<file path="src/rtl/aes_pkg.sv">
// aes_pkg: shared AES block geometry, round counts per key length and the
// round-sequencer state encoding.
//   AES_WORD / AES_NB : default word width and words per block
//   NR_128/192/256    : cipher rounds for each key length
//   RND_W             : width of the round counter / round-key index
//   seq_state_e       : sequencer FSM states
package aes_pkg;

    localparam int unsigned AES_WORD = 32;
    localparam int unsigned AES_NB   = 4;

    localparam int unsigned NR_128 = 10;
    localparam int unsigned NR_192 = 12;
    localparam int unsigned NR_256 = 14;

    localparam int unsigned RND_W = 4;

    typedef enum logic [1:0] {
        IDLE  = 2'd0,
        KEY0  = 2'd1,
        ROUND = 2'd2,
        DONE  = 2'd3
    } seq_state_e;

endpackage

</file>
<file path="src/rtl/aes_round_seq.sv">
// aes_round_seq: AES encryption round sequencer. Accepts one plaintext block,
// applies the initial AddRoundKey, then iterates an external round datapath
// NR times, XORing each round result with the matching round key fetched from
// an external key schedule. The final ciphertext is held until consumed.
// Ports:
//   i_clk, i_rst                 clock, asynchronous active-high reset
//   i_valid/o_ready/i_block      plaintext handshake
//   o_valid/i_ready/o_block      ciphertext handshake (o_block mirrors state)
//   o_rk_req/o_rk_idx            round-key request and index 0..NR
//   i_rk_valid/i_rk              round key returned by the key schedule
//   o_rnd_valid/o_rnd_final      state offered to round datapath; final round
//   o_rnd_block                  state sent to the round datapath
//   i_rnd_valid/i_rnd_block      round datapath result
module aes_round_seq
    import aes_pkg::*;
#(
    parameter int unsigned WORD = AES_WORD,
    parameter int unsigned NB   = AES_NB,
    parameter int unsigned NR   = NR_128
) (
    input  logic                 i_clk,
    input  logic                 i_rst,
    input  logic                 i_valid,
    output logic                 o_ready,
    input  logic [WORD*NB-1:0]   i_block,
    output logic                 o_valid,
    input  logic                 i_ready,
    output logic [WORD*NB-1:0]   o_block,
    output logic                 o_rk_req,
    output logic [RND_W-1:0]     o_rk_idx,
    input  logic                 i_rk_valid,
    input  logic [WORD*NB-1:0]   i_rk,
    output logic                 o_rnd_valid,
    output logic                 o_rnd_final,
    output logic [WORD*NB-1:0]   o_rnd_block,
    input  logic                 i_rnd_valid,
    input  logic [WORD*NB-1:0]   i_rnd_block
);

    localparam int unsigned      BLK_W    = WORD * NB;
    localparam logic [RND_W-1:0] RND_LAST = RND_W'(NR);

    // Only the three standard AES round counts are meaningful.
    if (NR != NR_128 && NR != NR_192 && NR != NR_256) begin : g_nr_check
        $error("aes_round_seq: NR must be 10, 12 or 14");
    end

    seq_state_e        fsm_q;
    seq_state_e        fsm_d;
    logic [RND_W-1:0]  rnd_q;
    logic [RND_W-1:0]  rnd_d;
    logic [BLK_W-1:0]  state_q;
    logic [BLK_W-1:0]  state_d;

    logic              ready_d;
    logic              valid_d;
    logic              rk_req_d;
    logic [RND_W-1:0]  rk_idx_d;
    logic              rnd_valid_d;
    logic              rnd_final_d;

    // State register and registered handshake outputs.
    always_ff @(posedge i_clk or posedge i_rst) begin
        if (i_rst) begin
            fsm_q       <= IDLE;
            rnd_q       <= '0;
            state_q     <= '0;
            o_ready     <= 1'b1;
            o_valid     <= 1'b0;
            o_rk_req    <= 1'b0;
            o_rk_idx    <= '0;
            o_rnd_valid <= 1'b0;
            o_rnd_final <= 1'b0;
        end else begin
            fsm_q       <= fsm_d;
            rnd_q       <= rnd_d;
            state_q     <= state_d;
            o_ready     <= ready_d;
            o_valid     <= valid_d;
            o_rk_req    <= rk_req_d;
            o_rk_idx    <= rk_idx_d;
            o_rnd_valid <= rnd_valid_d;
            o_rnd_final <= rnd_final_d;
        end
    end

    // Next-state, round counter, AddRoundKey and next output values.
    always_comb begin
        fsm_d       = fsm_q;
        rnd_d       = rnd_q;
        state_d     = state_q;
        ready_d     = 1'b0;
        valid_d     = 1'b0;
        rk_req_d    = 1'b0;
        rk_idx_d    = '0;
        rnd_valid_d = 1'b0;
        rnd_final_d = 1'b0;

        unique case (fsm_q)
            IDLE: begin
                if (i_valid && o_ready) begin
                    state_d = i_block;
                    rnd_d   = '0;
                    fsm_d   = KEY0;
                end
            end
            KEY0: begin
                if (i_rk_valid) begin
                    state_d = state_q ^ i_rk;
                    rnd_d   = RND_W'(1);
                    fsm_d   = ROUND;
                end
            end
            ROUND: begin
                // Both the key and the round result must be present together;
                // otherwise everything holds.
                if (i_rk_valid && i_rnd_valid) begin
                    state_d = i_rnd_block ^ i_rk;
                    if (rnd_q == RND_LAST) begin
                        fsm_d = DONE;
                    end else begin
                        rnd_d = rnd_q + RND_W'(1);
                    end
                end
            end
            DONE: begin
                if (i_ready) begin
                    fsm_d = IDLE;
                end
            end
            default: begin
                fsm_d = IDLE;
            end
        endcase

        // Outputs are decoded from the next state so they register in step
        // with the FSM.
        ready_d     = (fsm_d == IDLE);
        valid_d     = (fsm_d == DONE);
        rk_req_d    = (fsm_d == KEY0) || (fsm_d == ROUND);
        rk_idx_d    = (fsm_d == ROUND) ? rnd_d : '0;
        rnd_valid_d = (fsm_d == ROUND);
        rnd_final_d = (fsm_d == ROUND) && (rnd_d == RND_LAST);
    end

    assign o_block     = state_q;
    assign o_rnd_block = state_q;

endmodule

</file>
<file path="config.mk">
export PLATFORM = ihp-sg13g2
export DESIGN_NAME = aes_round_seq
export DESIGN_NICKNAME = d
export VERILOG_FILES = /design/src/rtl/aes_pkg.sv /design/src/rtl/aes_round_seq.sv
export SDC_FILE = /design/constraint.sdc
export NUM_CORES = 1
export LEC_CHECK = 0
export BUFFER_PORTS_ARGS = -buffer_cell sg13g2_buf_1
export CORE_ASPECT_RATIO = 0.5
export CORE_MARGIN = 17
export CORE_UTILIZATION = 52
export CTS_BUF_LIST = sg13g2_buf_8
export CTS_CLUSTER_DIAMETER = 40
export DETAILED_ROUTE_END_ITERATION = 12
export MAX_ROUTING_LAYER = Metal4
export PLACE_DENSITY_LB_ADDON = 0.15
export SLEW_MARGIN = 30
export SYNTH_ARGS = -nofsm -noshare
export SYNTH_HDL_FRONTEND = slang
export SYNTH_SLANG_ARGS = --single-unit
</file>
<file path="constraint.sdc">
create_clock -name i_clk -period 3.6 [get_ports i_clk]
set_input_delay 0.18 -clock i_clk [delete_from_list [all_inputs] [get_ports i_clk]]
set_output_delay 0.18 -clock i_clk [all_outputs]
set_load 0.02 [all_outputs]
</file>
Yosys cells after proc, flatten, opt, wreduce, memory -nomap -nowiden
Index checks and enable logic that the tools add are counted.

Register bits after elaboration: 143. Word-level logic and storage cells: 47. Input port bits: 390.

Reductions and logical operators: 8. $add $sub $neg: 1. Equality and inequality tests: 11. Bitwise gates (word level): 2. Muxes and demuxes: 16.

Operators with widths (count): 2-to-1 mux 128 bit (3); one-hot mux 128 bit (3 select lines) (1); XOR 128 bit (2); 2-to-1 mux 4 bit (5); one-hot mux 4 bit (3 select lines) (1); 2-to-1 mux 2 bit (5); equality test 2 bit, second input constant (4); equality test 4 bit, second input constant (2); one-hot mux 2 bit (4 select lines) (1); inequality test 2 bit, second input constant (3); adder 4 x 1 -> 4 bit, second input constant (1); equality test 2 x 1 -> 1 bit, second input constant (2); logical NOT 2 bit (2); AND reduction 4 bit (1); logical AND 1 bit (3); nonzero test 3 bit (1); logical OR 1 bit (1).

Logic depth before layout (Yosys ltp)
Gate-level depths: netlist of the first run.

Depth after elaboration: 6. Mapped depth: 10. Depth with buffers taken out: 5.

Worst setup path before layout of the first run
Ideal clock, no wire load.

Path type: flip-flop to flip-flop. Start point: register fsm_q[0]. End point: register state_q[100], in the netlist o_block[100]. Period minus slack after synthesis: 1.144 ns. Cell stages (with the launch flop): 11. Arrival time: 1.026 ns. Slack: 2.456 ns. Library setup time: 0.117 ns. Required time: 3.483 ns. Cell sequence: dfrbpq_1 > buf_8 > nor2b_2 > buf_4 > and2_2 > nor3_2 > buf_8 > buf_16 > buf_16 > nor3_2 > a21o_1.

Word-level cells in the longest chain between the ends: 3.

RTL lines: start: declaration (line aes_round_seq.sv:48) `seq_state_e fsm_q;`; start signal: assignment (line aes_round_seq.sv:75) `fsm_q <= fsm_d;`; equality test 2 bit, or another cell as far along (line aes_round_seq.sv:99) `unique case (fsm_q)`; inequality test 2 bit (no source line) / nonzero test 3 bit (equally long branches); AND reduction 4 bit (no source line); end signal: assignment (line aes_round_seq.sv:77) `state_q <= state_d;`; end: declaration (line aes_round_seq.sv:52) `logic [BLK_W-1:0] state_q;`.

Several ways; a longest one is shown, not always the timed one. A chain may end at the register's enable or synchronous reset.

Final worst setup path of the first run
Start point: register fsm_q[0]. End point: register state_q[85], in the netlist o_block[85].

Same word-level chain as after synthesis.

==> flow_summary.yaml, run 1 <==
critical_path:
  worstPathArrival_ps: 2300
  crit_path_start_kind: "register"
  reg2reg_from: "fsm_q[0]"
  cp.required_ps: 3780
  timing.rr.end: "o_block[85]"
  ff2ff_path_depth: 13
  criticalPathCategory: "register to register"
  rrSetupSlack_ps: 1490
  endpoint_kind: "register"
  cp_max_fo: 8
synthesis:
  synthMostInstantiatedCell: "a21oi_1"
  synth_comb_area_leader: "compound AO/OA/AOI/OAI gates"
  yosys.area.top_type: "dfrbpq_1"
  synth_ff_type: "dfrbpq_1"
  synth_commonest_cells: "386 x a21oi_1, 176 x buf_1, 165 x nor3_1"
  yosysWarnings: 1
  synthSimpleGateAreaFrac: 0.235
  syn_area_um2: 24200
  synthMuxAreaShare: 0.000750
  synthDominantCellAreaShare: 0.290
  syn_avg_cell_area_um2: 12.8
  synth_area_leaders: "dfrbpq_1 29%, a21oi_1 14%, a21o_1 6.9%"
  netlist_instances: 1892
  synth-compound-area-share: 0.322
  synth_cell_types: 28
  syn_nets: 2282
  yosys_register_bits: 143
  synth_xor_area_frac: 0.000600
  ys_seq_area_frac: 0.290
global_routing:
  grt_pass1_wl_um: 102000
  gr-total-overflow: 0
  grt_max_degree: 17
  antenna_found_initial: 0
  grt_pass1_vias: 14700
  grtUsageTotal: 0.185
sta:
  slew_headroom: 0.878
  finalHoldViolations: 0
  rsz0062_at_grt: "false"
  tns_ps: 0
  timing.final.crit_share: 0.587
  finalSetupViolCount: 0
  fmax_mhz: 473
  layout_min_cycle_time_ps: 2110
  drv_slew: 0
  drv_fanout: 1
  finClkSkew_ps: 7.19
  tightestPinTransition_ps: 305
run:
  cap_violations: 0
drt:
  wl_metal2_um: 38700
  vias: 15500
  vias_per_cell: 6.04
  wl_metal4_um: 3200
  first_iter_violations: 1039
  routed_wl_um: 67300
  ant_nets: 0
  routedWlPerCell_um: 26.3
  drt-pass1-iter-count: 5
  drc: 0
  metal3WireLength_um: 25400
finish:
  area_growth_pct: 19.6
  nets: 2941
  drive_gt1_frac: 0.0566
  diodes: 0
  final_cells: 2564
  final_area_um2: 28900
die:
  rows: 39
  die_h_um: 186
  num_tap_cells: 0
  core_um2: 44900
  ioPinCount: 655
  start_util: 0.539
  fp.dieW_um: 339
  fp.dieArea_um2: 63200
place:
  port_buffers: 654
  dp_hpwl_um: 57500
  dpl_cell_area_um2: 27700
  place_congestion: 0.774
  placedCellCount: 2500
power_and_ir_drop:
  leakage_nw: 1110
  peakVddDrop_mv: 4.85
  power_density_nw_per_um2: 354
  p_total_w: 0.0103
status:
  violations: "max-fanout violations"
  status: "complete, but fails checks"
min_path:
  whs_endpoint: "o_valid"
  hold_class: "input port to register"
  holdCritStartpoint: "i_ready"
  holdPathStages: 2
clocking:
  clkSlewWorstSetupHoldPaths_ps: 30
  clk_path_buf_depth: 3
  cts_resized: 0
  ctsHoldBuffers: 0
  htree_levels: 5
  cts_setup_buffers: 0
  clk_latency_ps: 300
  numCtsBuffers: 49
  cts_tree: "built"
  cts-root-buf: "buf_8"
  clock_sink_count: 143
-- cell type report --
class                           instances  area [µm²]
Fill cell                            2579       15900
Multi-Input combinational cell       1336       13500
Sequential cell                       143        7010
Timing Repair Buffer                  889        6450
Clock buffer                           49        1160
Inverter                              132         719
Clock inverter                         15        81.6
-- worst max-delay path: stages, from the launching register on --
cell and delay [ps]:
dfrbpq_1 220, buf_1 210, buf_1 180, buf_1 190, buf_1 150, buf_1 140, buf_1 150, buf_1 160
buf_1 170, nand2b_1 110, a21oi_1 60, a21oi_1 100, nor3_2 50, a21o_1 110
-- state kept, by name (all words and copies together), names as in the netlist --
name         cells
o_ready          1
fsm_q            2
o_rnd_final      1
o_rk_idx         4
o_block        128
o_rk_req         1
o_valid          1
o_rnd_valid      1
rnd_q            4
-- kinds of logic after synthesis --
logic type / count (synthesis)
buffers and inverters: 413
multiplexers: 1
AND/OR/NAND/NOR: 553
AO/OA/AOI/OAI: 781
flip-flops: 143
XOR/XNOR: 1
-- how the worst max path moves through the flow --
stage,startpoint,to,slack [ps]
2_1_floorplan,i_rst,fsm_q[0],770
3_3_place_gp,fsm_q[0],o_block[85],1560
3_5_place_dp,fsm_q[0],o_block[85],1500
4_1_cts,fsm_q[0],o_block[85],1480
5_1_grt,fsm_q[1],o_block[103],1280
6_report,fsm_q[0],o_block[85],1490
-- metal layers --
| layer | global-route usage | part of all wire | vias to the layer above |
|---|---|---|---|
| Metal5 | - | 0 | - |
| Metal4 | 0.00335 | 0.047 | 0 |
| Metal3 | 0.183 | 0.38 | 510 |
| Metal2 | 0.369 | 0.57 | 7033 |
| Metal1 | - | - | 7954 |
-- placed cells by master (no fill, tap or decap), types with 6 or more instances in the layout --
| cell type | Yosys | routed |
|---|---|---|
| inv_1 | 132 | 147 |
| nor2_1 | 6 | 6 |
| buf_8 | 10 | 49 |
| nor2b_1 | 133 | 133 |
| nor3_1 | 165 | 165 |
| nor3_2 | 92 | 92 |
| dfrbpq_1 | 143 | 143 |
| o21ai_1 | 134 | 134 |
| and2_1 | 6 | 6 |
| buf_1 | 176 | 888 |
| nand2_1 | 8 | 8 |
| a21o_1 | 132 | 132 |
| a21oi_1 | 386 | 386 |
| a22oi_1 | 128 | 128 |
| nand2b_1 | 132 | 132 |
-- metrics by stage --
step           setup WS (ps)  hold slack (ps)  utilization
6_report                1490              103        0.645
3_3_place_gp            1560              336        0.617
2_1_floorplan            773              276            -
5_1_grt                 1280             97.1        0.645
4_1_cts                 1480             72.3        0.645
3_5_place_dp            1500              337        0.617
-- power breakdown --
group	switching, W	internal, W	total (W)
clock network	0.000509	0.00101	0.00152
logic	0.00309	0.00188	0.00498
registers	0.000588	0.00317	0.00376
Power figures use the tool's default switching activity.
==> inputs of run 2 (changes only) <==
clock period = 2.1 ns   (was 3.6 ns; I/O delays follow)
==> run 2 against run 1 <==
Effect of this change: the flow still finishes with violations (max-fanout violations); sequential power increased by 71%; global-route usage grew 0.14 points; sequential share of layout area is 0.095 points lower; first-iteration DRC count up 11%; clock power is 73% higher; critical path type unchanged; critical endpoint is now o_block[37]; largest cell class unchanged; highest routed layer unchanged.
==> flow_summary.yaml, run 2 (synthesis results as in run 1) <==
sta:
  finClkSkew_ps: 8.35
  fin_ws_ps: 372
  finalSetupViolCount: 0
  tns_ps: 0
  rsz0062_at_grt: "false"
  timing.final.crit_share: 0.823
  layout_min_cycle_time_ps: 1730
  drv_slew: 0
  slew_headroom: 0.900
  tightestPinTransition_ps: 251
  drv_fanout: 1
  finalHoldViolations: 0
  fmax_mhz: 579
min_path:
  whs_endpoint: "o_valid"
  holdPathStages: 2
  holdCritStartpoint: "i_ready"
  hold_class: "input port to register"
clocking:
  clk_latency_ps: 310
  cts-root-buf: "buf_8"
  clk_path_buf_depth: 3
  ctsHoldBuffers: 0
  cts_tree: "built"
  cts_setup_buffers: 0
  clkSlewWorstSetupHoldPaths_ps: 30
  htree_levels: 5
  cts_resized: 0
  numCtsBuffers: 49
  clock_sink_count: 143
place:
  dp_hpwl_um: 57900
  dpl_cell_area_um2: 27800
  port_buffers: 654
  place_congestion: 0.746
  place_ws_ps: 403
power_and_ir_drop:
  power_density_nw_per_um2: 609
  p_total_w: 0.0177
  leakage_nw: 1110
  peakVddDrop_mv: 13.0
critical_path:
  reg2reg_from: "fsm_q[0]"
  cp_max_fo: 8
  worstPathArrival_ps: 1920
  rrSetupSlack_ps: 370
  crit_path_start_kind: "register"
  ff2ff_path_depth: 11
  criticalPathCategory: "register to register"
  endpoint_kind: "register"
  cp.required_ps: 2290
  timing.rr.end: "o_block[37]"
run:
  cap_violations: 0
die:
  fp.dieW_um: 339
  start_util: 0.539
  fp.dieArea_um2: 63200
  core_um2: 44900
  num_tap_cells: 0
  ioPinCount: 655
  die_h_um: 186
  rows: 39
finish:
  final_area_um2: 29000
  final_cell_mix: "887 x buf_1, 386 x a21oi_1, 165 x nor3_1, 146 x inv_1, 143 x dfrbpq_1"
  drive_gt1_frac: 0.0606
  final_common_cell: "buf_1"
  fillers: 2577
  area_growth_pct: 20.1
  nets: 2950
  diodes: 0
  largest_register_ffs: 128
drt:
  drt-pass1-iter-count: 5
  vias: 15400
  routed_wl_um: 67900
  first_iter_violations: 1158
  routedWlPerCell_um: 26.4
  drc: 0
  vias_per_cell: 5.99
  ant_nets: 0
global_routing:
  grt_pass1_vias: 15100
  grt_pass1_wl_um: 102000
  gr-total-overflow: 0
  grt_max_degree: 17
  antenna_found_initial: 0
  grtUsageTotal: 0.186
status:
  violations: "max-fanout violations"
  status: "complete, but fails checks"
==> run 2: how the worst max path moves through the flow <==
stage | startpoint | to | slack [ps] | cells after the start
CTS | fsm_q[0] | o_block[37] | 390 | 11
detailed placement | fsm_q[0] | o_block[37] | 400 | 11
floorplan | i_rst | fsm_q[0] | 540 | 1
finish | fsm_q[0] | o_block[37] | 370 | 11
global placement | fsm_q[0] | o_block[39] | 450 | 8
global route | fsm_q[0] | o_block[37] | 240 | 11
==> run 2: report_power, final <==
group | internal (W) | total [W] | switching (W)
clock network | 0.00173 | 0.00263 | 0.000899
registers | 0.00544 | 0.00643 | 0.000989
logic | 0.00329 | 0.00863 | 0.00534
==> run 2: per-stage QoR <==
step,instances,hold slack (ps),utilization
2_1_floorplan,1892,201,-
3_3_place_gp,2509,336,0.620
3_5_place_dp,2509,339,0.620
5_1_grt,2573,21.5,0.647
6_report,2573,53.9,0.647
4_1_cts,2573,6.59,0.647
==> run 2: layer usage <==
layer	wire, µm	track usage	share of wire
Metal3	25100	0.182	0.37
Metal4	3260	0.00523	0.048
Metal2	39500	0.373	0.58
Metal5	0	-	0
==> run 2: critical path: stages (launching register included) <==
cell	delay [ps]
dfrbpq_1	220
buf_2	160
buf_1	140
buf_1	160
buf_1	180
buf_1	160
buf_1	170
nor3_1	70
a21oi_1	80
a21oi_1	90
nor3_2	100
a21o_1	80
==> run 2: final cells by class <==
type	count	area (µm²)	share of cell area
Clock buffer	49	1160	0.0398
Timing Repair Buffer	898	6570	0.226
Clock inverter	15	81.6	0.00281
Multi-Input combinational cell	1336	13500	0.465
Sequential cell	143	7010	0.241
Inverter	132	720	0.0248
==> inputs of run 3 (changes only) <==
clock period = 1.7 ns   (was 2.1 ns; I/O delays follow)
==> run 3 against run 2 <==
Effect of this change: core utilization rose by 0.52 points; the flow still finishes with violations (max-fanout violations); cell area is 0.80% higher; critical path depth shrank 2; maximum frequency rose by 14%; flip-flop and latch count unchanged.
==> flow_summary.yaml, run 3 (synthesis results as in run 1) <==
status:
  status: "complete, but fails checks"
  violations: "max-fanout violations"
clocking:
  clk_path_buf_depth: 3
  cts_setup_buffers: 0
  numCtsBuffers: 49
  clkSlewWorstSetupHoldPaths_ps: 30
  cts-root-buf: "buf_8"
  clk_latency_ps: 310
  clock_sink_count: 143
  htree_levels: 5
  cts_tree: "built"
min_path:
  hold_class: "input port to register"
  holdCritStartpoint: "i_valid"
critical_path:
  criticalPathCategory: "register to register"
  crit_path_cell_trace: "buf_1 > buf_1 > buf_1 > buf_1 > nor3_1 > a21oi_1 > a21oi_1 > nor3_1 > a21o_1"
  cp_max_fo: 8
  cp.required_ps: 1890
  reg2reg_from: "fsm_q[0]"
  crit_start: "fsm_q[0]"
  cp_num_buf_inv: 4
  endpoint_kind: "register"
  cpLargestDelayFamily: "buffers and inverters"
  worstPathArrival_ps: 1700
  critical-path-max-stage-delay_ps: 250
  crit_path_start_kind: "register"
  cp_slowest_cell: "dfrbpq_1"
  crit_top_cell: "buf_1"
sta:
  tns_ps: 0
  fin_ws_ps: 187
  finClkSkew_ps: 6.11
  tightestPinTransition_ps: 247
  slew_headroom: 0.902
  fmax_mhz: 661
  finalSetupViolCount: 0
  drv_fanout: 1
  layout_min_cycle_time_ps: 1510
  rsz0062_at_grt: "false"
  finalHoldViolations: 0
  drv_slew: 0
  timing.final.crit_share: 0.890
drt:
  metal3WireLength_um: 26200
  routedWlPerCell_um: 26.6
  first_iter_violations: 1301
  drc: 0
  vias: 15700
  drt-pass1-iter-count: 5
  wl_metal4_um: 3400
  vias_per_cell: 6.05
  wl_metal2_um: 39200
  ant_nets: 0
  routed_wl_um: 68800
finish:
  largest_register_ffs: 128
  final_cell_mix: "884 x buf_1, 386 x a21oi_1, 165 x nor3_1, 146 x inv_1, 143 x dfrbpq_1"
  final_area_um2: 29300
  area_growth_pct: 21.1
  nets: 2966
  drive_gt1_frac: 0.0672
  final_util: 0.653
  diodes: 0
  final_common_cell: "buf_1"
  fillers: 2567
power_and_ir_drop:
  leakage_nw: 1090
  power_density_nw_per_um2: 753
  peakVddDrop_mv: 11.7
place:
  place_ws_ps: 189
  dpl_cell_area_um2: 28000
  place_congestion: 0.746
  dp_hpwl_um: 58100
  port_buffers: 654
die:
  fp.dieArea_um2: 63200
  die_h_um: 186
  start_util: 0.539
  ioPinCount: 655
  rows: 39
  core_um2: 44900
  num_tap_cells: 0
  fp.dieW_um: 339
global_routing:
  grt_max_degree: 17
  grt_pass1_wl_um: 104000
  grtUsageTotal: 0.190
  antenna_found_initial: 0
  grt_pass1_vias: 15200
  gr-total-overflow: 0
run:
  cap_violations: 0
## run 3: final timing paths
kind,slack (ps),cells after the start,end
max reg2reg,190,9,o_block[23]
min,90,4,o_ready
max in group asynchronous,1070,4,o_block[34]
max,190,9,o_block[23]
min in group asynchronous,180,3,o_block[124]
min reg2reg,340,1,o_block[36]
## run 3: timing repair
item	CTS	global route
hold endpoints to repair	1	0
hold buffers	1	0
resized for setup	0	0
## run 3: worst reg2reg max path, stage by stage (launching register included)
cell and delay (ps):
dfrbpq_1 250, buf_1 160, buf_1 180, buf_1 180
buf_1 180, nor3_1 90, a21oi_1 70, a21oi_1 70
nor3_1 110, a21o_1 90
## run 3: cell type report
| cell class | instances | area, µm² | share of cell area |
|---|---|---|---|
| clock buffer | 49 | 1160 | 0.0395 |
| clock inverter | 15 | 81.6 | 0.00279 |
| inverter | 132 | 720 | 0.0246 |
| multi-input combinational | 1336 | 13500 | 0.462 |
| sequential | 143 | 7010 | 0.239 |
| timing repair buffer | 914 | 6800 | 0.232 |
## run 3: report_power, final
group / switching (W) / internal [W]
clock network: 0.00112 / 0.00213
logic: 0.00666 / 0.00418
registers: 0.00123 / 0.00672
total: 0.00901 / 0.0130
## run 3: routing by layer
| layer | track usage | part of all wire |
|---|---|---|
| Metal3 | 0.191 | 0.38 |
| Metal4 | 0.00244 | 0.049 |
| Metal2 | 0.376 | 0.57 |
| Metal5 | - | 0 |
## run 3: through the flow
stage               hold WS (ps)  instances  total power, W
floorplan                    181       1892          0.0162
global placement             334       2524          0.0186
detailed placement           334       2524          0.0188
CTS                         49.2       2589          0.0221
global route                57.8       2589          0.0235
finish                      86.3       2589          0.0220
